This design was run with modified .lib files in place of the original ASAP7 PDK's. Gate delays, capacitances and power were changed (see the excerpt below), so these are not the results of the original ASAP7. The PDK's .lef, .gds and wire RC files are unchanged.

<file path="config.mk">
export PLATFORM = asap7
export DESIGN_NAME = alu_sequencer
export DESIGN_NICKNAME = d
export VERILOG_FILES = /design/src/rtl/alu_sequencer.sv
export SDC_FILE = /design/constraint.sdc
export NUM_CORES = 1
export LEC_CHECK = 0
export ABC_AREA = 1
export BC_NLDM_LIB_FILES = /design/modified/asap7sc7p5t_AO_RVT_FF_nldm_211120.lib /design/modified/asap7sc7p5t_INVBUF_RVT_FF_nldm_220122.lib /design/modified/asap7sc7p5t_OA_RVT_FF_nldm_211120.lib /design/modified/asap7sc7p5t_SIMPLE_RVT_FF_nldm_211120.lib /design/modified/asap7sc7p5t_SEQ_RVT_FF_nldm_220123.lib
export BUFFER_PORTS_ARGS = -buffer_cell BUFx2_ASAP7_75t_R
export CAP_MARGIN = 40
export CORE_ASPECT_RATIO = 1.5
export CORE_MARGIN = 1.2
export CORE_UTILIZATION = 57
export CORNER = BC
export CTS_CLUSTER_SIZE = 28
export DETAILED_ROUTE_END_ITERATION = 12
export PLACE_DENSITY = 0.86
export RECOVER_POWER = 25
export SETUP_SLACK_MARGIN = 50.0
export SYNTH_ARGS = -nofsm -noshare
export SYNTH_HDL_FRONTEND = slang
export SYNTH_SLANG_ARGS = --single-unit
</file>
<file path="constraint.sdc">
# times in ps, capacitances in fF
create_clock -name Clk -period 180 [get_ports Clk]
set_input_delay 18 -clock Clk [delete_from_list [all_inputs] [get_ports Clk]]
set_output_delay 18 -clock Clk [all_outputs]
set_load 5 [all_outputs]
</file>
<file path="src/rtl/alu_sequencer.sv">
// alu_sequencer
//   Multi-cycle control FSM for the accumulator datapath. It fetches 9-bit
//   instructions, decodes them, drives the combinational ALU from the IR and
//   sequences the regfile, accumulator and data-memory strobes. It owns the
//   PC, the instruction register and the carry/overflow flag.
//
// Ports
//   Clk, Reset            clock (rising edge), async active-high reset
//   Start                 one-cycle pulse, begins execution at PC=0
//   Done / Busy           HALTED / FETCH..WB status
//   imem_addr, imem_data  instruction ROM (data valid one cycle after addr)
//   alu_op, alu_imm, alu_ovf_in             ALU controls taken from IR / flag
//   alu_ovf_out, alu_branch, alu_out        ALU results
//   reg_sel, acc_we, reg_we, dmem_re, dmem_we, wb_mem   datapath strobes
module alu_sequencer #(
  parameter int unsigned PC_W   = 10,
  parameter int unsigned RSEL_W = 4
) (
  input  logic              Clk,
  input  logic              Reset,
  input  logic              Start,
  output logic              Done,
  output logic              Busy,
  output logic [PC_W-1:0]   imem_addr,
  input  logic [8:0]        imem_data,
  output logic [3:0]        alu_op,
  output logic [8:0]        alu_imm,
  output logic              alu_ovf_in,
  input  logic              alu_ovf_out,
  input  logic              alu_branch,
  input  logic [7:0]        alu_out,
  output logic [RSEL_W-1:0] reg_sel,
  output logic              acc_we,
  output logic              reg_we,
  output logic              dmem_re,
  output logic              dmem_we,
  output logic              wb_mem
);

  typedef enum logic [2:0] {
    S_IDLE,
    S_FETCH,
    S_DECODE,
    S_EXEC,
    S_MEM,
    S_WB,
    S_HALTED
  } state_e;

  localparam logic [3:0] OP_SET  = 4'b0001;
  localparam logic [3:0] OP_LW   = 4'b0010;
  localparam logic [3:0] OP_SW   = 4'b0011;
  localparam logic [3:0] OP_ADD  = 4'b0100;
  localparam logic [3:0] OP_BT   = 4'b0111;
  localparam logic [3:0] OP_BF   = 4'b1000;
  localparam logic [3:0] OP_HALT = 4'b1111;

  state_e          state_q, state_d;
  logic [PC_W-1:0] pc_q, pc_d;
  logic [8:0]      ir_q, ir_d;
  logic            ovf_q, ovf_d;

  // Opcode decode; IR[8]=0 is an immediate regardless of IR[7:4].
  logic is_set, is_lw, is_sw, is_add, is_branch, is_halt;

  always_comb begin
    is_set    = ir_q[8] && (ir_q[7:4] == OP_SET);
    is_lw     = ir_q[8] && (ir_q[7:4] == OP_LW);
    is_sw     = ir_q[8] && (ir_q[7:4] == OP_SW);
    is_add    = ir_q[8] && (ir_q[7:4] == OP_ADD);
    is_branch = ir_q[8] && ((ir_q[7:4] == OP_BT) || (ir_q[7:4] == OP_BF));
    is_halt   = ir_q[8] && (ir_q[7:4] == OP_HALT);
  end

  // State register plus architectural registers.
  always_ff @(posedge Clk or posedge Reset) begin
    if (Reset) begin
      state_q <= S_IDLE;
      pc_q    <= '0;
      ir_q    <= 9'h100;
      ovf_q   <= 1'b0;
    end else begin
      state_q <= state_d;
      pc_q    <= pc_d;
      ir_q    <= ir_d;
      ovf_q   <= ovf_d;
    end
  end

  // Next-state logic.
  always_comb begin
    state_d = state_q;
    unique case (state_q)
      S_IDLE:   if (Start) state_d = S_FETCH;
      S_FETCH:  state_d = S_DECODE;
      S_DECODE: state_d = S_EXEC;
      S_EXEC: begin
        if (is_halt)                        state_d = S_HALTED;
        else if (is_lw || is_sw)            state_d = S_MEM;
        else if (is_set || is_branch)       state_d = S_FETCH;
        else                                state_d = S_WB;
      end
      S_MEM:    state_d = is_lw ? S_WB : S_FETCH;
      S_WB:     state_d = S_FETCH;
      S_HALTED: if (Start) state_d = S_FETCH;
      default:  state_d = S_IDLE;
    endcase
  end

  // PC / IR / flag updates.
  always_comb begin
    pc_d  = pc_q;
    ir_d  = ir_q;
    ovf_d = ovf_q;
    unique case (state_q)
      S_IDLE, S_HALTED: begin
        if (Start) begin
          pc_d  = '0;
          ovf_d = 1'b0;
        end
      end
      S_DECODE: ir_d = imem_data;
      S_EXEC: begin
        if (is_branch && alu_branch) pc_d = PC_W'(alu_out);
        else if (!is_halt)           pc_d = pc_q + PC_W'(1);
        if (is_add) ovf_d = alu_ovf_out;
      end
      default: ;
    endcase
  end

  // Moore outputs. Async reset clears state_q, so every strobe drops as soon
  // as Reset rises, without waiting for a clock edge.
  always_comb begin
    Done    = 1'b0;
    Busy    = 1'b0;
    acc_we  = 1'b0;
    reg_we  = 1'b0;
    dmem_re = 1'b0;
    dmem_we = 1'b0;
    wb_mem  = 1'b0;
    unique case (state_q)
      S_FETCH, S_DECODE: Busy = 1'b1;
      S_EXEC: begin
        Busy   = 1'b1;
        reg_we = is_set;
      end
      S_MEM: begin
        Busy    = 1'b1;
        dmem_re = is_lw;
        dmem_we = is_sw;
      end
      S_WB: begin
        Busy   = 1'b1;
        acc_we = 1'b1;
        wb_mem = is_lw;
      end
      S_HALTED: Done = 1'b1;
      default: ;
    endcase
  end

  always_comb begin
    imem_addr  = pc_q;
    alu_op     = ir_q[7:4];
    alu_imm    = ir_q;
    alu_ovf_in = ovf_q;
    reg_sel    = ir_q[RSEL_W-1:0];
  end

endmodule

</file>
<file path="asap7_excerpts/config.mk">
# Some lines of asap7/config.mk
# The design's config.mk overrides what is set with ?=.
export DONT_USE_CELLS          = *x1p*_ASAP7* *xp*_ASAP7*
export DONT_USE_CELLS          += SDF* ICG*
export IO_PLACER_H             ?= M4
export IO_PLACER_V             ?= M5
export PLACE_DENSITY ?= 0.60
export MIN_ROUTING_LAYER       ?= M2
export MIN_CLK_ROUTING_LAYER   ?= M4
export MAX_ROUTING_LAYER       ?= M7
</file>
<file path="asap7_excerpts/tech.lef">
# Some lines of asap7/lef/asap7_tech_1x_201209.lef
LAYER M1
  TYPE ROUTING ;
  DIRECTION VERTICAL ;
  PITCH 0.036 ;
  WIDTH 0.018 ;
END M1
LAYER M2
  TYPE ROUTING ;
  DIRECTION HORIZONTAL ;
  WIDTH 0.018 ;
  PITCH 0.045 0.036 ;
END M2
LAYER M3
  TYPE ROUTING ;
  DIRECTION VERTICAL ;
  PITCH 0.036 ;
  WIDTH 0.018 ;
END M3
LAYER M4
  TYPE ROUTING ;
  DIRECTION HORIZONTAL ;
  PITCH 0.048 ;
  WIDTH 0.024 ;
END M4
LAYER M5
  TYPE ROUTING ;
  DIRECTION VERTICAL ;
  PITCH 0.048 ;
  WIDTH 0.024 ;
END M5
LAYER M6
  TYPE ROUTING ;
  DIRECTION HORIZONTAL ;
  PITCH 0.064 ;
  WIDTH 0.032 ;
END M6
LAYER M7
  TYPE ROUTING ;
  DIRECTION VERTICAL ;
  PITCH 0.064 ;
  WIDTH 0.032 ;
  TYPE ROUTING ;
  DIRECTION VERTICAL ;
END M7
# Some lines of asap7/lef/asap7sc7p5t_28_R_1x_220121a.lef
SITE asap7sc7p5t
  CLASS CORE ;
  SIZE 0.054 BY 0.270 ;
END asap7sc7p5t
</file>
<file path="asap7_excerpts/setRC.tcl">
# Some lines of asap7/setRC.tcl
# Resistance in kohm and capacitance in fF, per um of wire. Final timing uses extracted values instead.
set_layer_rc -layer M2 -resistance 4.62311E-02 -capacitance 1.84542E-01
set_layer_rc -layer M3 -resistance 3.63251E-02 -capacitance 1.53955E-01
set_layer_rc -layer M4 -resistance 2.03083E-02 -capacitance 1.89434E-01
set_layer_rc -layer M5 -resistance 1.93005E-02 -capacitance 1.71593E-01
set_layer_rc -layer M6 -resistance 1.18619E-02 -capacitance 1.76146E-01
set_layer_rc -layer M7 -resistance 1.25311E-02 -capacitance 1.47030E-01
set_wire_rc -signal -resistance 3.23151E-02 -capacitance 1.73323E-01
set_wire_rc -clock -resistance 5.13971E-02 -capacitance 1.44549E-01
</file>
<file path="asap7_excerpts/modified/cells.lib">
/* modified .lib: these are not the original PDK's values */
/* Excerpt of the modified library that the flow read. It holds, for a selection of cell families,
   the type with the most instances after synthesis (run 1). Some cells of the worst setup path
   after layout (run 1) are included. Delay tables are given for some arcs of that path, cut to the
   rows and columns near its slews and loads. Further tables are examples, with their first few
   index points only. All files have the units and conditions of the first. Other cells, attributes
   and tables are omitted. */
/* /design/modified/asap7sc7p5t_AO_RVT_FF_nldm_211120.lib (modified) */
library (asap7sc7p5t_AO_RVT_FF_nldm_211120) {
  delay_model : table_lookup;
  capacitive_load_unit (1,ff);
  leakage_power_unit : "1pW";
  time_unit : "1ps";
  voltage_unit : "1V";
  nom_voltage : 0.77;
  lu_table_template (delay_template_7x7_x1) {
    variable_1 : input_net_transition;
    variable_2 : total_output_net_capacitance;
  }
  cell (AO21x1_ASAP7_75t_R) {
    area : 0.08748;
    leakage_power () {
      value : 36.9068;
    }
    pin (Y) {
      direction : output;
      function : "(A1 * A2) + (B)";
      timing () {
        related_pin : "A1";
        timing_sense : positive_unate;
        timing_type : combinational;
        cell_rise (delay_template_7x7_x1) {
          index_1 ("5, 10, 20");
          index_2 ("0.72, 1.44");
          values ( \
            "8.12163, 9.6199", \
            "8.69992, 10.2006", \
            "9.65738, 11.1855" \
          );
        }
      }
    }
    pin (A1) {
      direction : input;
      capacitance : 0.601408;
    }
    pin (A2) {
      direction : input;
      capacitance : 0.615148;
    }
    pin (B) {
      direction : input;
      capacitance : 0.615429;
    }
  }
}
/* /design/modified/asap7sc7p5t_INVBUF_RVT_FF_nldm_220122.lib (modified) */
library (asap7sc7p5t_INVBUF_RVT_FF_nldm_211120) {
  lu_table_template (delay_template_7x7_x1) {
    variable_1 : input_net_transition;
    variable_2 : total_output_net_capacitance;
  }
  cell (BUFx2_ASAP7_75t_R) {
    area : 0.0729;
    leakage_power () {
      value : 32.1821;
    }
    pin (Y) {
      direction : output;
      function : "A";
    }
    pin (A) {
      direction : input;
      capacitance : 0.565501;
    }
  }
  cell (BUFx6f_ASAP7_75t_R) {
    area : 0.1458;
    pin (Y) {
      direction : output;
      function : "A";
      timing () {
        related_pin : "A";
        timing_sense : positive_unate;
        timing_type : combinational;
        cell_rise (delay_template_7x7_x1) {
          index_1 ("5, 10, 20");
          index_2 ("2.88, 5.76");
          values ( \
            "10.1734, 11.7193", \
            "11.6072, 13.1452", \
            "13.9143, 15.4701" \
          );
        }
      }
    }
    pin (A) {
      direction : input;
      capacitance : 1.3065;
    }
  }
  cell (INVx1_ASAP7_75t_R) {
    area : 0.04374;
    leakage_power () {
      value : 17.9389;
    }
    pin (Y) {
      direction : output;
      function : "!A";
    }
    pin (A) {
      direction : input;
      capacitance : 0.526461;
    }
  }
  cell (INVx2_ASAP7_75t_R) {
    area : 0.05832;
    pin (Y) {
      direction : output;
      function : "!A";
      timing () {
        related_pin : "A";
        timing_sense : negative_unate;
        timing_type : combinational;
        cell_rise (delay_template_7x7_x1) {
          index_1 ("20, 40, 80");
          index_2 ("1.44, 2.88");
          values ( \
            "7.43306, 10.1366", \
            "9.8802, 13.456", \
            "13.2683, 18.1478" \
          );
        }
      }
    }
    pin (A) {
      direction : input;
      capacitance : 1.01675;
    }
  }
}
/* /design/modified/asap7sc7p5t_OA_RVT_FF_nldm_211120.lib (modified) */
library (asap7sc7p5t_OA_RVT_FF_nldm_211120) {
  lu_table_template (delay_template_7x7_x1) {
    variable_1 : input_net_transition;
    variable_2 : total_output_net_capacitance;
  }
  power_lut_template (power_template_7x7_x1) {
    variable_1 : input_transition_time;
    variable_2 : total_output_net_capacitance;
  }
  cell (OAI21x1_ASAP7_75t_R) {
    area : 0.11664;
    leakage_power () {
      value : 68.6809;
    }
    pin (Y) {
      direction : output;
      function : "(!A1 * !A2) + (!B)";
      timing () {
        related_pin : "A1";
        timing_sense : negative_unate;
        timing_type : combinational;
        cell_rise (delay_template_7x7_x1) {
          index_1 ("5, 10");
          index_2 ("0.72, 1.44, 2.88");
          values ( \
            "4.72694, 5.91482, 8.21314", \
            "5.6603, 6.82955, 9.13489" \
          );
        }
      }
      internal_power () {
        related_pin : "B";
        when : "(!A1 * A2)";
        rise_power (power_template_7x7_x1) {
          index_1 ("5, 10, 20");
          index_2 ("0.72, 1.44, 2.88");
          values ( \
            "0.614213, 0.62609, 0.642608", \
            "0.599985, 0.607151, 0.622294", \
            "0.600155, 0.605593, 0.61126" \
          );
        }
      }
    }
    pin (A1) {
      direction : input;
      capacitance : 0.991368;
    }
    pin (A2) {
      direction : input;
      capacitance : 0.863136;
    }
    pin (B) {
      direction : input;
      capacitance : 1.10311;
    }
  }
}
/* /design/modified/asap7sc7p5t_SIMPLE_RVT_FF_nldm_211120.lib (modified) */
library (asap7sc7p5t_SIMPLE_RVT_FF_nldm_250407) {
  lu_table_template (delay_template_7x7) {
    variable_1 : input_net_transition;
    variable_2 : total_output_net_capacitance;
  }
  power_lut_template (power_template_7x7) {
    variable_1 : input_transition_time;
    variable_2 : total_output_net_capacitance;
  }
  cell (AND3x1_ASAP7_75t_R) {
    area : 0.08748;
    cell_leakage_power : 25.1481;
    leakage_power () {
      value : 25.1481;
    }
    pin (Y) {
      direction : output;
      function : "(A * B * C)";
    }
    pin (A) {
      direction : input;
      capacitance : 0.561857;
    }
    pin (B) {
      direction : input;
      capacitance : 0.526704;
    }
    pin (C) {
      direction : input;
      capacitance : 0.555059;
    }
  }
  cell (AND3x4_ASAP7_75t_R) {
    area : 0.20412;
    pin (Y) {
      direction : output;
      function : "(A * B * C)";
      timing () {
        related_pin : "A";
        timing_sense : positive_unate;
        timing_type : combinational;
        cell_rise (delay_template_7x7) {
          index_1 ("5, 10");
          index_2 ("2.88, 5.76");
          values ( \
            "18.1502, 20.9845", \
            "19.4651, 22.2981" \
          );
        }
      }
      timing () {
        related_pin : "C";
        timing_sense : positive_unate;
        timing_type : combinational;
        cell_rise (delay_template_7x7) {
          index_1 ("5, 10, 20, 40");
          index_2 ("2.88, 5.76, 11.52");
          values ( \
            "19.962, 22.7971, 27.499", \
            "20.7916, 23.6272, 28.3282", \
            "22.1522, 24.9848, 29.6836", \
            "24.09, 26.9798, 31.7471" \
          );
        }
      }
    }
    pin (A) {
      direction : input;
      capacitance : 0.933324;
    }
    pin (B) {
      direction : input;
      capacitance : 0.895011;
    }
    pin (C) {
      direction : input;
      capacitance : 0.925523;
    }
  }
  cell (NAND2x1_ASAP7_75t_R) {
    area : 0.08748;
    cell_leakage_power : 56.9578;
    leakage_power () {
      value : 56.9578;
    }
    pin (Y) {
      direction : output;
      function : "(!A) + (!B)";
      timing () {
        related_pin : "A";
        timing_sense : negative_unate;
        timing_type : combinational;
        cell_rise (delay_template_7x7) {
          index_1 ("5, 10");
          index_2 ("0.72, 1.44, 2.88");
          values ( \
            "4.96316, 6.24461, 8.73555", \
            "6.01215, 7.30125, 9.80915" \
          );
        }
      }
      internal_power () {
        related_pin : "B";
        rise_power (power_template_7x7) {
          index_1 ("5, 10, 20");
          index_2 ("0.72, 1.44");
          values ( \
            "0.3082, 0.336963", \
            "0.281097, 0.306051", \
            "0.271515, 0.286444" \
          );
        }
      }
    }
    pin (A) {
      direction : input;
      capacitance : 0.830815;
    }
    pin (B) {
      direction : input;
      capacitance : 0.832023;
    }
  }
  cell (NOR2x1_ASAP7_75t_R) {
    area : 0.08748;
    cell_leakage_power : 20.1841;
    leakage_power () {
      value : 20.1841;
    }
    pin (Y) {
      direction : output;
      function : "(!A * !B)";
      timing () {
        related_pin : "A";
        timing_sense : negative_unate;
        timing_type : combinational;
        cell_rise (delay_template_7x7) {
          index_1 ("5, 10, 20");
          index_2 ("0.72, 1.44");
          values ( \
            "6.45256, 8.24906", \
            "7.61158, 9.46542", \
            "9.10477, 11.3151" \
          );
        }
      }
    }
    pin (A) {
      direction : input;
      capacitance : 0.773502;
    }
    pin (B) {
      direction : input;
      capacitance : 0.783975;
    }
  }
  cell (OR4x1_ASAP7_75t_R) {
    area : 0.10206;
    cell_leakage_power : 25.2673;
    leakage_power () {
      value : 25.2673;
    }
    pin (Y) {
      direction : output;
      function : "(A) + (B) + (C) + (D)";
      timing () {
        related_pin : "A";
        timing_sense : positive_unate;
        timing_type : combinational;
        cell_rise (delay_template_7x7) {
          index_1 ("5, 10, 20");
          index_2 ("0.72, 1.44");
          values ( \
            "7.75321, 9.35404", \
            "8.86101, 10.4638", \
            "10.3881, 12.0228" \
          );
        }
      }
    }
    pin (A) {
      direction : input;
      capacitance : 0.551821;
    }
    pin (B) {
      direction : input;
      capacitance : 0.515462;
    }
    pin (C) {
      direction : input;
      capacitance : 0.514361;
    }
    pin (D) {
      direction : input;
      capacitance : 0.529572;
    }
  }
  cell (TIEHIx1_ASAP7_75t_R) {
    area : 0.04374;
    cell_leakage_power : 0.605392;
    leakage_power () {
      value : 0.605392;
    }
    pin (H) {
      direction : output;
      function : "1";
    }
  }
}
/* /design/modified/asap7sc7p5t_SEQ_RVT_FF_nldm_220123.lib (modified) */
library (asap7sc7p5t_SEQ_RVT_FF_nldm_220123) {
  lu_table_template (delay_template_7x7) {
    variable_1 : input_net_transition;
    variable_2 : total_output_net_capacitance;
  }
  power_lut_template (passive_power_template_7x1) {
    variable_1 : input_transition_time;
  }
  cell (DFFASRHQNx1_ASAP7_75t_R) {
    area : 0.37908;
    leakage_power () {
      value : 101.056;
    }
    pin (QN) {
      direction : output;
      function : "IQN";
      timing () {
        related_pin : "CLK";
        timing_sense : non_unate;
        timing_type : rising_edge;
        cell_fall (delay_template_7x7) {
          index_1 ("20, 40");
          index_2 ("5.76, 11.52, 23.04");
          values ( \
            "43.1183, 54.1464, 73.8159", \
            "46.0615, 57.0964, 76.79" \
          );
        }
      }
    }
    pin (CLK) {
      direction : input;
      capacitance : 0.437742;
      internal_power () {
        when : "(!D * !RESETN * !SETN * !QN)";
        rise_power (passive_power_template_7x1) {
          index_1 ("5, 10, 20");
          values ( \
            "0.257565, 0.253838, 0.250228" \
          );
        }
      }
    }
    pin (D) {
      direction : input;
      capacitance : 0.542383;
    }
    pin (RESETN) {
      direction : input;
      capacitance : 0.698531;
    }
    pin (SETN) {
      direction : input;
      capacitance : 1.01308;
    }
    ff (IQN,IQNN) {
      clear : "!SETN";
      clocked_on : "CLK";
      next_state : "!D";
      preset : "!RESETN";
    }
  }
}
</file>
(results with the modified .lib)
[Yosys cells after proc, flatten, opt, wreduce, memory -nomap -nowiden]
Index checks and enable logic that the tools add are counted.
Word-level totals
  bits in latches: 0
  output and inout bits: 35
  bits in registers: 23
  bits in writable memories: 0
  logic and storage cells: 57
  memory bits (read-only): 0
  memories: 0
  input port bits: 22
Operators by class
  muxes and demuxes: 20
  bitwise logic cells: 0
  multipliers: 0
  add/sub/neg operators: 1
  reductions and logical operators: 16
  shift-type cells: 0
  eq/ne operators: 16
  $lt $le $gt $ge: 0
  div/mod/pow operators: 0
Operators with widths (count)
  $mux W10: 3
  $pmux W10 S2: 1
  $pmux W3 S6: 1
  $mux W3: 5
  $add A10 B1 Y10 const B: 1
  $eq A3 B3 Y1 const B: 3
  $mux W1: 9
  $eq A4 B2 Y1 const B: 2
  $eq A4 B3 Y1 const B: 2
  $eq A4 B4 Y1 const B: 2
  $logic_and A1 B1 Y1: 7
  $eq A3 B2 Y1 const B: 2
  $reduce_and A3 Y1: 2
  $reduce_or A5 Y1: 1
  $eq A4 B1 Y1 const B: 1
  $eq A3 B1 Y1 const B: 1
  $logic_not A3 Y1: 1
  $logic_or A1 B1 Y1: 3
  $ne A3 B3 Y1 const B: 1
  $ne A2 B1 Y1 const B: 1
  $ne A2 B2 Y1 const B: 1
  $pmux W1 S2: 1
  $reduce_bool A2 Y1: 1
  $reduce_or A2 Y1: 1

[Logic depth before layout (Yosys ltp)]
Gate-level depths: netlist (run 1).
  depth after elaboration: 8
  mapped depth: 8
  mapped depth without buffers: 8

[Worst setup path before layout (run 1)]
No wires, ideal clock.
  path kind: register to output
  from: reg state_q[0]
  to: out wb_mem
  cell stages (with the launch flop): 4
  slack: 42.3 ps
  arrival: 119.7 ps
  buffers on the path: 0
  data required time: 162.0 ps
  path through: DFFASRHQNx1 > INVx1 > AND3x1 > AND3x1
Between the ends
  cells in the longest elaborated chain, start to end: 2
RTL lines
  start: declaration: RTL line 58  | state_e state_q, state_d;
  start signal: assignment: RTL line 83  | state_q <= state_d;
  $eq A3 B3 Y1: RTL line 142  | unique case (state_q)
  $mux W1: RTL line 142
  end: declaration: RTL line 37  | output logic wb_mem
Every way passes these cells.

[Final worst setup path (run 1)]
  from: reg state_q[2]
  to: out wb_mem
Same word-level chain as after synthesis.

[Use of the excerpt's cells after synthesis (run 1)]
Cells by type
  INVx1: count 38, area of all instances 1.662 sq um
  NAND2x1: count 30, area of all instances 2.624 sq um
  DFFASRHQNx1: count 23, area of all instances 8.719 sq um
  OAI21x1: count 21, area of all instances 2.449 sq um
  NOR2x1: count 16, area of all instances 1.400 sq um
  AND3x1: count 14, area of all instances 1.225 sq um
  AO21x1: count 14, area of all instances 1.225 sq um
  BUFx2: count 10, area of all instances 0.729 sq um
  INVx2: count 3, area of all instances 0.175 sq um
  BUFx6f: count 1, area of all instances 0.146 sq um
  OR4x1: count 1, area of all instances 0.102 sq um
  TIEHIx1: count 1, area of all instances 0.044 sq um
  other types (12): count 39, area of all instances 5.030 sq um
  total: count 211, area of all instances 25.530 sq um

[Cell delays on the worst setup path of the routed design (run 1)]
Extracted parasitics: loads include the wires, and delays are computed at the effective capacitance, not at the whole load.
Start of the path
  path kind: register to output
  clock arrival at the launching flip-flop: 31.1 ps
Arc by arc
  DFFASRHQNx1: pins CLK->QN, edge in and out rise->fall, input wire delay 0.0 ps, slew at the input 24.3 ps, load 5.97 fF, arc delay 43.8 ps, arrival at the output 74.9 ps
  INVx2: pins A->Y, edge in and out fall->rise, input wire delay 0.8 ps, slew at the input 30.7 ps, load 1.82 fF, arc delay 9.5 ps, arrival at the output 85.2 ps
  AND3x4: pins C->Y, edge in and out rise->rise, input wire delay 0.2 ps, slew at the input 11.6 ps, load 2.38 fF, arc delay 20.4 ps, arrival at the output 105.8 ps
  AND3x4: pins A->Y, edge in and out rise->rise, input wire delay 0.5 ps, slew at the input 9.4 ps, load 1.50 fF, arc delay 17.9 ps, arrival at the output 124.2 ps
  BUFx6f: pins A->Y, edge in and out rise->rise, input wire delay 0.1 ps, slew at the input 7.9 ps, load 5.25 fF, arc delay 11.9 ps, arrival at the output 136.3 ps
End of the path
  arrival: 137.0 ps
  data required time: 162.0 ps
  slack: 25.0 ps

(results with the modified .lib)
==> impl_results.md, run 1 <==
* Ranking of synthesized cells by area: DFFASRHQNx1 (34%), NAND2x1 (10%), OAI21x1 (9.6%)
* Syn Inst Count at 211
* Fin crit period at 155 ps
* Hold crit path type: input port to flop
* Status: complete, no violations
* Grt M4 use at 3.21%
* Initial cell density of the core at 60.4%
* Pwr/cell area at 44300 nW/um^2
* RSZ-0062 raised after global routing: true
* Slew headroom at 79.1%
* Hold Slack at 0.520 ps
* Share of the synthesized area in the top cell type at 34.2%
* Final Slew Violations at 0
* Tcrit/Tclk final at 86.1%
* Grt peak-use layer: M3
* DRC Markers at 0
* Flip-flop and latch count after synthesis at 23
* Crit path from: state_q[2]
* Worst-path fanout max at 5
* CTS Buf Count at 3
* Vias at 2092
* WL/cell at 1.64 um
* Ant diodes at 0
* Final WS setup at 25.0 ps
* CTS Buffer Depth at 2
* Vias/cell at 5.72
* CTS tree: done
* Global-route wire length before repair at 908 um
* Die width at 7.86 um
* Synthesized area at 25.5 sq um
* Area growth, synth to finish at 37.2%
* PortBufs at 56
* Vias in the first global route at 1961
* Ratio of cells with drive above 1 in the final layout at 38.0%
* Synth Flop Type: DFFASRHQNx1
* Critical path endpoint category: output port
* Final setup vio count at 0
* DRT Pass-1 Iters at 4
* Total track usage at 8.45%
* Worst Max-Slew Pin Slew at 66.8 ps
* Critical Path RT at 162 ps
* Most frequent cell after synthesis: INVx1
* Max Clock Freq at 6.45 GHz
* Detailed Route WL at 601 um
* Nets at 331
* Lkg Pwr at 0.00986 uW
* Post-DRT Antenna Nets at 0
* Row cnt at 29
* Post-DP HPWL at 436 um
* Core ar. at 42.3 sq um
* DRT iter0 DRCs at 24
* Worst Skew at 3.08 ps
* Synth unique cells at 24
* Total gr overflow at 0
* Maxcap violations at 0
* Cell accounting for the most synthesized area: DFFASRHQNx1
* Syn. warnings at 1
* M3 usage at 18.9%
* Sink Count at 23
* Seq/Total Area, Yosys at 34.2%
* Final Util at 82.8%
* CTS clock-pin slew for the worst setup and hold paths at 24 ps
* HP Start: alu_out[0]
* Placed Cells at 337
* Top cells by count, synth: INVx1 (38), NAND2x1 (30), DFFASRHQNx1 (23), OAI21x1 (21), NOR2x1 (16)
* Dpl ws at 46.3 ps
* CP Launch Type: flop
* Final Hold Fails at 0
* I/O Pins at 57
* Clock root buffer master: BUFx2
* Final cell count without fillers at 366
* CP arrival at 137 ps
* Die H at 10.6 um
* Worst skew pair latency at 31 ps
* Reg2reg start: state_q[2]
* Syn avg cell area at 0.121 sq um
* Max VDD drop at 18.1 mV
* Final Wtd Congestion at 0.497
* Die area at 83.3 sq um
* Htree depth at 1
* Critical path class: flop to output port
* GR Layer Usage M2 at 16.5%
* Async S/R FF share, synth at 100%
* Largest net degree at the start of global routing at 16
* Setup TNS at 0 ps
-- layout make-up --
class | count | area, sq um
Multi-Input combinational cell | 131 | 14.2
Sequential cell | 23 | 8.72
Fill cell | 188 | 7.26
Timing Repair Buffer | 82 | 6.78
Inverter | 45 | 2.35
Tap cell | 58 | 1.69
Tie cell | 23 | 1.01
Clock buffer | 3 | 0.219
Clock inverter | 1 | 0.0437
-- path summary, 6_finish.rpt --
kind                                 to  slack (ps)  cells past startpoint
setup / recovery                 wb_mem          25                      4
hold / removal             imem_addr[0]         0.5                      5
hold reg to reg            imem_addr[9]          25                      1
setup reg to reg           imem_addr[4]          50                      7
max in group asynchronous    alu_ovf_in         131                      3
min in group asynchronous    alu_imm[1]           2                      2
-- per-stage QoR --
step           total power [uW]  area (sq um)
6_report                   1550          35.0
5_1_grt                    1610          35.0
4_1_cts                    1450          33.7
3_5_place_dp               1290          31.6
3_3_place_gp               1280          31.6
2_1_floorplan              1130          26.6
-- sequential cells by signal (all words and copies together), names as in the netlist --
signal,count
imem_addr,10
alu_imm,9
state_q,3
alu_ovf_in,1
-- routing by layer --
| metal | part of all wire (%) | vias to the layer above | wire (um) |
|---|---|---|---|
| M5 | 2.5 | 0 | 15 |
| M6 | 0 | 0 | 0 |
| M1 | - | 827 | - |
| M4 | 11 | 21 | 66 |
| M7 | 0 | - | 0 |
| M3 | 56 | 131 | 338 |
| M2 | 30 | 1113 | 182 |
-- cell families after synthesis --
| logic type | after synthesis | synth area share [%] |
|---|---|---|
| AND/OR/NAND/NOR | 79 | 31.6 |
| AO/OA/AOI/OAI | 51 | 21.6 |
| other | 1 | 0.171 |
| flip-flops | 23 | 34.2 |
| buffers and inverters | 57 | 12.4 |
-- critical path: stages, from the launching register on --
cell         delay [ps]
DFFASRHQNx1          44
INVx2                10
AND3x4               20
AND3x4               18
BUFx6f               12
-- timing repair --
item,in CTS,in global routing
gates resized for setup,19,13
gates cloned,0,1
hold endpoints to repair,6,0
setup endpoints to repair,8,19
setup buffers,10,8
hold buffers,6,0
pin swaps,4,10
-- layout by cell type, fill, tap and decap left out, types with 3 or more instances in the layout --
master / count
INVx1: 33
AND3x1: 11
BUFx3: 17
TIEHIx1: 23
BUFx2: 60
OA21x2: 6
AO21x1: 14
NAND2x2: 5
AOI21x1: 7
NAND3x1: 9
NOR2x1: 15
NOR2x2: 4
OAI21x1: 21
BUFx6f: 7
INVx2: 7
INVx4: 3
AND3x4: 3
DFFASRHQNx1: 23
NAND2x1: 29
-- power by group --
part	internal (uW)	switching (uW)
Clock	23.0	53.2
Combinational	500	677
Sequential	223	76.7
Total	746	807
Note: power is estimated with default switching activity, not from simulation.
==> inputs of run 2 (changes only) <==
- CTS_CLUSTER_DIAMETER: default -> 30
- RECOVER_POWER: 25 -> 100
(results with the modified .lib)
==> run 2 against run 1 <==
Effect of this change: worst hold slack better by 0.17 ps; sequential share of layout area is 0.63 points higher; global-route usage stayed put; register-to-register slack worse by 27 ps; die area stayed put; via count is 0.24% lower; clock power hardly changed; power is 4.8% lower; final area is 2.5% lower; critical path type unchanged; largest power group unchanged; highest routed layer unchanged.
==> impl_results.md, run 2 (synthesized netlist as in run 1, its figures left out) <==
* Design area at 34.2 sq um (was 35.0 sq um)
* Clock root buffer master: BUFx2 (unchanged)
* Lkg Pwr at 0.00933 uW (was 0.00986 uW)
* Critical path endpoint category: output port (unchanged)
* CP Launch Type: flop (unchanged)
* Tcrit/Tclk final at 88.9% (was 86.1%)
* Die area at 83.3 sq um (unchanged)
* Sw Share at 52.9% (was 52.0%)
* Htree depth at 1 (unchanged)
* Row cnt at 29 (unchanged)
* Hold crit path type: input port to flop (unchanged)
* Global-route wire length before repair at 908 um (unchanged)
* Critical Path RT at 162 ps (about the same)
* Total gr overflow at 0 (unchanged)
* Slew headroom at 79.2% (was 79.1%)
* Worst-path fanout max at 5 (unchanged)
* Placed inst area at 31.6 sq um (unchanged)
* Die H at 10.6 um (unchanged)
* Area growth, synth to finish at 33.8% (was 37.2%)
* Final Util at 80.8% (was 82.8%)
* Final Wtd Congestion at 0.497 (unchanged)
* Worst skew pair latency at 31 ps (about the same)
* Maxcap violations at 0 (unchanged)
* Total track usage at 8.45% (unchanged)
* DRT iter0 DRCs at 30 (was 24)
* Die width at 7.86 um (unchanged)
* Vias in the first global route at 1961 (unchanged)
* CTS Buffer Depth at 2 (unchanged)
* Most frequent cells in the layout: BUFx2 (73), INVx1 (40), NAND2x1 (31), DFFASRHQNx1 (23), TIEHIx1 (23) (was BUFx2 (60), INVx1 (33), NAND2x1 (29), DFFASRHQNx1 (23), TIEHIx1 (23))
* FILL cells at 206 (was 188)
* RSZ-0062 raised after global routing: true (unchanged)
* Final Slew Violations at 0 (unchanged)
* Final Hold Fails at 0 (unchanged)
* Ant diodes at 0 (unchanged)
* Placed Cells at 337 (unchanged)
* Setup TNS at 0 ps (unchanged)
* R2R depth at 8 (was 7)
* Largest net degree at the start of global routing at 16 (unchanged)
* Critical path class: flop to output port (unchanged)
* Hold Crit Depth at 5 (unchanged)
* PortBufs at 56 (unchanged)
* Largest register FFs at 10 (unchanged)
* Core ar. at 42.3 sq um (unchanged)
* Detailed Route WL at 602 um (was 601 um)
* Initial cell density of the core at 60.4% (unchanged)
* CP arrival at 142 ps (was 137 ps)
* Power share of the clock group at 5.1% (was 4.9%)
* Post-DP HPWL at 436 um (unchanged)
* Worst Skew at 3.02 ps (was 3.08 ps)
* DRT Pass-1 Iters at 4 (unchanged)
* CTS tree: done (unchanged)
* Ratio of cells with drive above 1 in the final layout at 34.7% (was 38.0%)
* I/O Pins at 57 (unchanged)
* WL/cell at 1.64 um (about the same)
* Total chip power at 1480 uW (was 1550 uW)
* Max VDD drop at 17.2 mV (was 18.1 mV)
* DRC Markers at 0 (unchanged)
* Status: complete, no violations (unchanged)
* Vias/cell at 5.70 (was 5.72)
* Post-DRT Antenna Nets at 0 (unchanged)
* Logic gate share of total power at 75.0% (was 75.8%)
* CTS Buf Count at 3 (unchanged)
* Max Clock Freq at 6.25 GHz (was 6.45 GHz)
* CTS clock-pin slew for the worst setup and hold paths at 24 ps (about the same)
* Sw Pwr at 782 uW (was 807 uW)
* Part of the power in registers at 19.9% (was 19.3%)
* Commonest non-fill, non-tap cell in the layout: BUFx2 (unchanged)
* Worst Max-Slew Pin Slew at 66.5 ps (was 66.8 ps)
* Pint at 696 uW (was 746 uW)
* Final cell count without fillers at 366 (unchanged)
* Final setup vio count at 0 (unchanged)
* Sink Count at 23 (unchanged)
* Vias at 2087 (was 2092)
* Nets at 331 (unchanged)
* Fin crit period at 160 ps (was 155 ps)
* Pwr/cell area at 43200 nW/um^2 (was 44300 nW/um^2)
==> run 2: timing repair <==
item	4_1_cts	5_1_grt
cloned	0	1
setup buffers	10	8
setup endpoints to repair	8	19
gates resized for setup	19	13
pin swaps	4	10
hold endpoints to repair	6	0
hold buffers	6	0
==> run 2: layout make-up <==
type                    instances  area [sq um]  share of cell area (%)
repair buffers                 82          6.30                    18.4
well taps                      58          1.69                    4.95
clock inverters                 1        0.0437                   0.128
tie cells                      23          1.01                    2.94
clock buffers                   3         0.219                   0.640
multi-input cells             131          14.0                    41.1
inverters                      45          2.14                    6.27
flip-flops and latches         23          8.72                    25.5
==> run 2: critical path: stages (launching register included) <==
cell	delay [ps]
DFFASRHQNx1	41
INVx1	13
AND3x4	21
AND3x4	17
BUFx2	17
==> run 2: stage by stage <==
| step | setup slack [ps] | hold slack, ps |
|---|---|---|
| finish | 20.0 | 0.690 |
| global route | 16.1 | 0.618 |
| CTS | 28.3 | 1.38 |
| detailed placement | 46.3 | 24.6 |
| global placement | 47.3 | 24.4 |
| floorplan | 55.7 | 17.6 |
==> run 2: final timing paths <==
path,startpoint,to,slack (ps)
worst max-delay path,state_q[2],wb_mem,20
worst min-delay path,alu_out[0],imem_addr[0],0.7
worst max register to register,state_q[2],imem_addr[8],23
worst min register to register,imem_addr[9],imem_addr[9],25
max in group asynchronous,Reset,alu_ovf_in,131
min in group asynchronous,Reset,alu_imm[1],3
==> run 2: power by group through the flow <==
stage               sequential (uW)  combinational [uW]  clock, uW
global placement                310                 972          0
global route                    298                1150       80.9
finish                          293                1110       75.9
detailed placement              313                 980          0
CTS                             298                1080       75.8
floorplan                       310                 824          0
==> run 2: routing by layer <==
metal,wire [um],up-vias,GRT usage (%),share of wire (%)
M1,-,827,-,-
M2,185,1113,16.5,31
M3,338,126,18.9,56
M4,64,21,3.21,11
M5,15,0,2.05,2.5
M6,0,0,0,0
M7,0,-,0,0
==> inputs of run 3 (changes only) <==
- CAP_MARGIN: 40 -> 10
- CORE_UTILIZATION: 57 -> 48
- PLACE_DENSITY: 0.86 -> 0.77
- clock period: 180 -> 143 ps (I/O delays scaled with it)
(results with the modified .lib)
==> run 3 against run 2 <==
Effect of this change: the flow now finishes with violations (setup timing); count of clock-buffer cells in the layout increased by 1; sequential share of layout area is 4.9 points lower; final cell count increased by 15%; wire length is 7.8% higher; sequential cell count stayed put; combinational power rose by 77%; final area is 23% higher; critical path depth unchanged; non-clock buffer count up 48; first-iteration DRC count grew 6.7%; global-route usage down 0.24 points; utilization up 2.1 points; largest cell class unchanged; highest routed layer unchanged.
==> impl_results.md, run 3 (synthesized netlist as in run 1, its figures left out) <==
* Status: finished with violations (was complete, no violations)
* Failing checks: setup timing
* Final setup vio count at 6 (was 0)
* Final WS setup at -8.09 ps (was 20.0 ps)
* CP arrival at 137 ps (was 142 ps)
* Critical path class: flop to output port (unchanged)
* Row cnt at 32 (was 29)
* Critical path endpoint category: output port (unchanged)
* DRC Markers at 0 (unchanged)
* Total gr overflow at 0 (unchanged)
* Worst Max-Slew Pin Slew at 67.6 ps (was 66.5 ps)
* Total track usage at 8.21% (was 8.45%)
* Worst Skew at 3.37 ps (was 3.02 ps)
* Die H at 11.3 um (was 10.6 um)
* Largest register FFs at 10 (unchanged)
* Lkg Pwr at 0.0130 uW (was 0.00933 uW)
* Reg2reg start: state_q[2] (unchanged)
* Ratio of cells with drive above 1 in the final layout at 51.1% (was 34.7%)
* FILL cells at 228 (was 206)
* CTS Buf Count at 3 (unchanged)
* Clock root buffer master: BUFx2 (unchanged)
* Worst-path fanout max at 5 (unchanged)
* DRT iter0 DRCs at 32 (was 30)
* Commonest non-fill, non-tap cell in the layout: BUFx3 (was BUFx2)
* WL/cell at 1.55 um (was 1.64 um)
* Tcrit/Tclk final at 106%
* Die width at 8.35 um (was 7.86 um)
* Vias at 2327 (was 2087)
* Nets at 379 (was 331)
* Max VDD drop at 28.1 mV (was 17.2 mV)
* HP Start: alu_out[4] (was alu_out[0])
* Most frequent cells in the layout: BUFx3 (51), BUFx2 (50), BUFx6f (30), INVx1 (28) (was BUFx2 (73), INVx1 (40), NAND2x1 (31), DFFASRHQNx1 (23), TIEHIx1 (23))
* Fin crit period at 151 ps
* Die area at 94.7 sq um (was 83.3 sq um)
* PortBufs at 56 (unchanged)
* CTS Buffer Depth at 2 (unchanged)
* Slew headroom at 78.9% (was 79.2%)
* Reg2reg setup slack at 4 ps (was 23 ps)
* Final cell count without fillers at 420 (was 366)
* Final Wtd Congestion at 0.476 (was 0.497)
* Hold Slack at 0.774 ps (was 0.690 ps)
* Post-DRT Antenna Nets at 0 (unchanged)
* Max Clock Freq at 6.62 GHz
* Core ar. at 50.9 sq um (was 42.3 sq um)
* Htree depth at 1 (unchanged)
* Sink Count at 23 (unchanged)
* Ant diodes at 0 (unchanged)
* Placed Cells at 343 (was 337)
* I/O Pins at 57 (unchanged)
* Detailed Route WL at 649 um (was 602 um)
* Vias/cell at 5.54 (was 5.70)
* CTS tree: done (unchanged)
* Vias in the first global route at 2255 (was 1961)
* CP Launch Type: flop (unchanged)
* Hold Crit Depth at 4 (was 5)
* Routed length on M4 at 53 um (was 64 um)
* Post-DP HPWL at 428 um (was 436 um)
* Final Util at 82.9% (was 80.8%)
* Final Hold Fails at 0 (unchanged)
* Initial cell density of the core at 50.2% (was 60.4%)
* CTS clock-pin slew for the worst setup and hold paths at 26 ps (was 24 ps)
* Maxcap violations at 0 (unchanged)
* Hold crit path type: input port to flop (unchanged)
* DRT M2 WL at 195 um (was 185 um)
* Worst r2r dst: imem_addr[8] (unchanged)
* R2R depth at 9 (was 8)
* Global-route wire length before repair at 994 um (was 908 um)
* Critical Path RT at 129 ps (was 162 ps)
* Largest net degree at the start of global routing at 14 (was 16)
* Final Slew Violations at 0 (unchanged)
* RSZ-0062 raised after global routing: true (unchanged)
* Pwr/cell area at 58500 nW/um^2 (was 43200 nW/um^2)
* Area growth, synth to finish at 65.2% (was 33.8%)
* DRT Pass-1 Iters at 2 (was 4)
* Worst hold endpoint: imem_addr[4] (was imem_addr[0])
* Worst skew pair latency at 32 ps (was 31 ps)
* Routed wl M3 at 379 um (was 338 um)
run 3: how the worst max path moves through the flow:
stage          slack, ps  cells past startpoint  startpoint      endpoint
2_1_floorplan         26                      8  alu_imm[6]  imem_addr[2]
5_1_grt              -11                      6  state_q[0]       dmem_re
3_3_place_gp          21                      6  state_q[1]        reg_we
4_1_cts               -6                      4  state_q[2]        wb_mem
3_5_place_dp          19                      6  state_q[1]        reg_we
6_report              -8                      4  state_q[2]        wb_mem
run 3: stage by stage:
stage                     instance area [sq um]  worst slack (ps)  total power, uW  TNS, ps
after floorplan                            27.2              26.3             1470        0
after global placement                     32.3              21.0             1650        0
after detailed placement                   32.3              19.4             1660        0
after CTS                                  41.1             -6.12             2400    -19.4
after global routing                       42.2             -11.2             2550    -56.4
final                                      42.2             -8.09             2470    -33.2
run 3: report_power, final:
part           internal [uW]  switching [uW]
Combinational            973             985
Sequential               281            85.7
Clock                   71.3            70.6
run 3: worst max-delay path, cell delays in order, from the launching register on:
cell	delay (ps)
DFFASRHQNx1	44
INVx2	10
AND3x4	20
AND3x4	18
BUFx6f	12
run 3: routing by layer:
layer / GRT usage, % / vias up / part of all wire [%]
M1: - / 922 / -
M2: 14.1 / 1266 / 30
M4: 2.57 / 26 / 8.2
M6: 0 / 0 / 0
M3: 20.5 / 113 / 58
M5: 1.99 / 0 / 3.2
M7: 0 / - / 0
run 3: final cells by class:
class,count,area [sq um],area share (%)
repair buffers,130,12.6,30.0
inverters,45,2.54,6.01
clock buffers,4,0.452,1.07
well taps,64,1.87,4.42
tie cells,23,1.01,2.39
multi-input cells,131,15.0,35.5
flip-flops and latches,23,8.72,20.7
run 3: what timing repair did:
item,4_1_cts,5_1_grt
gates cloned,1,0
pin swaps,16,15
setup buffers,43,10
setup endpoints to repair,58,58
gates resized for setup,128,9
hold endpoints to repair,20,4
hold buffers,15,4
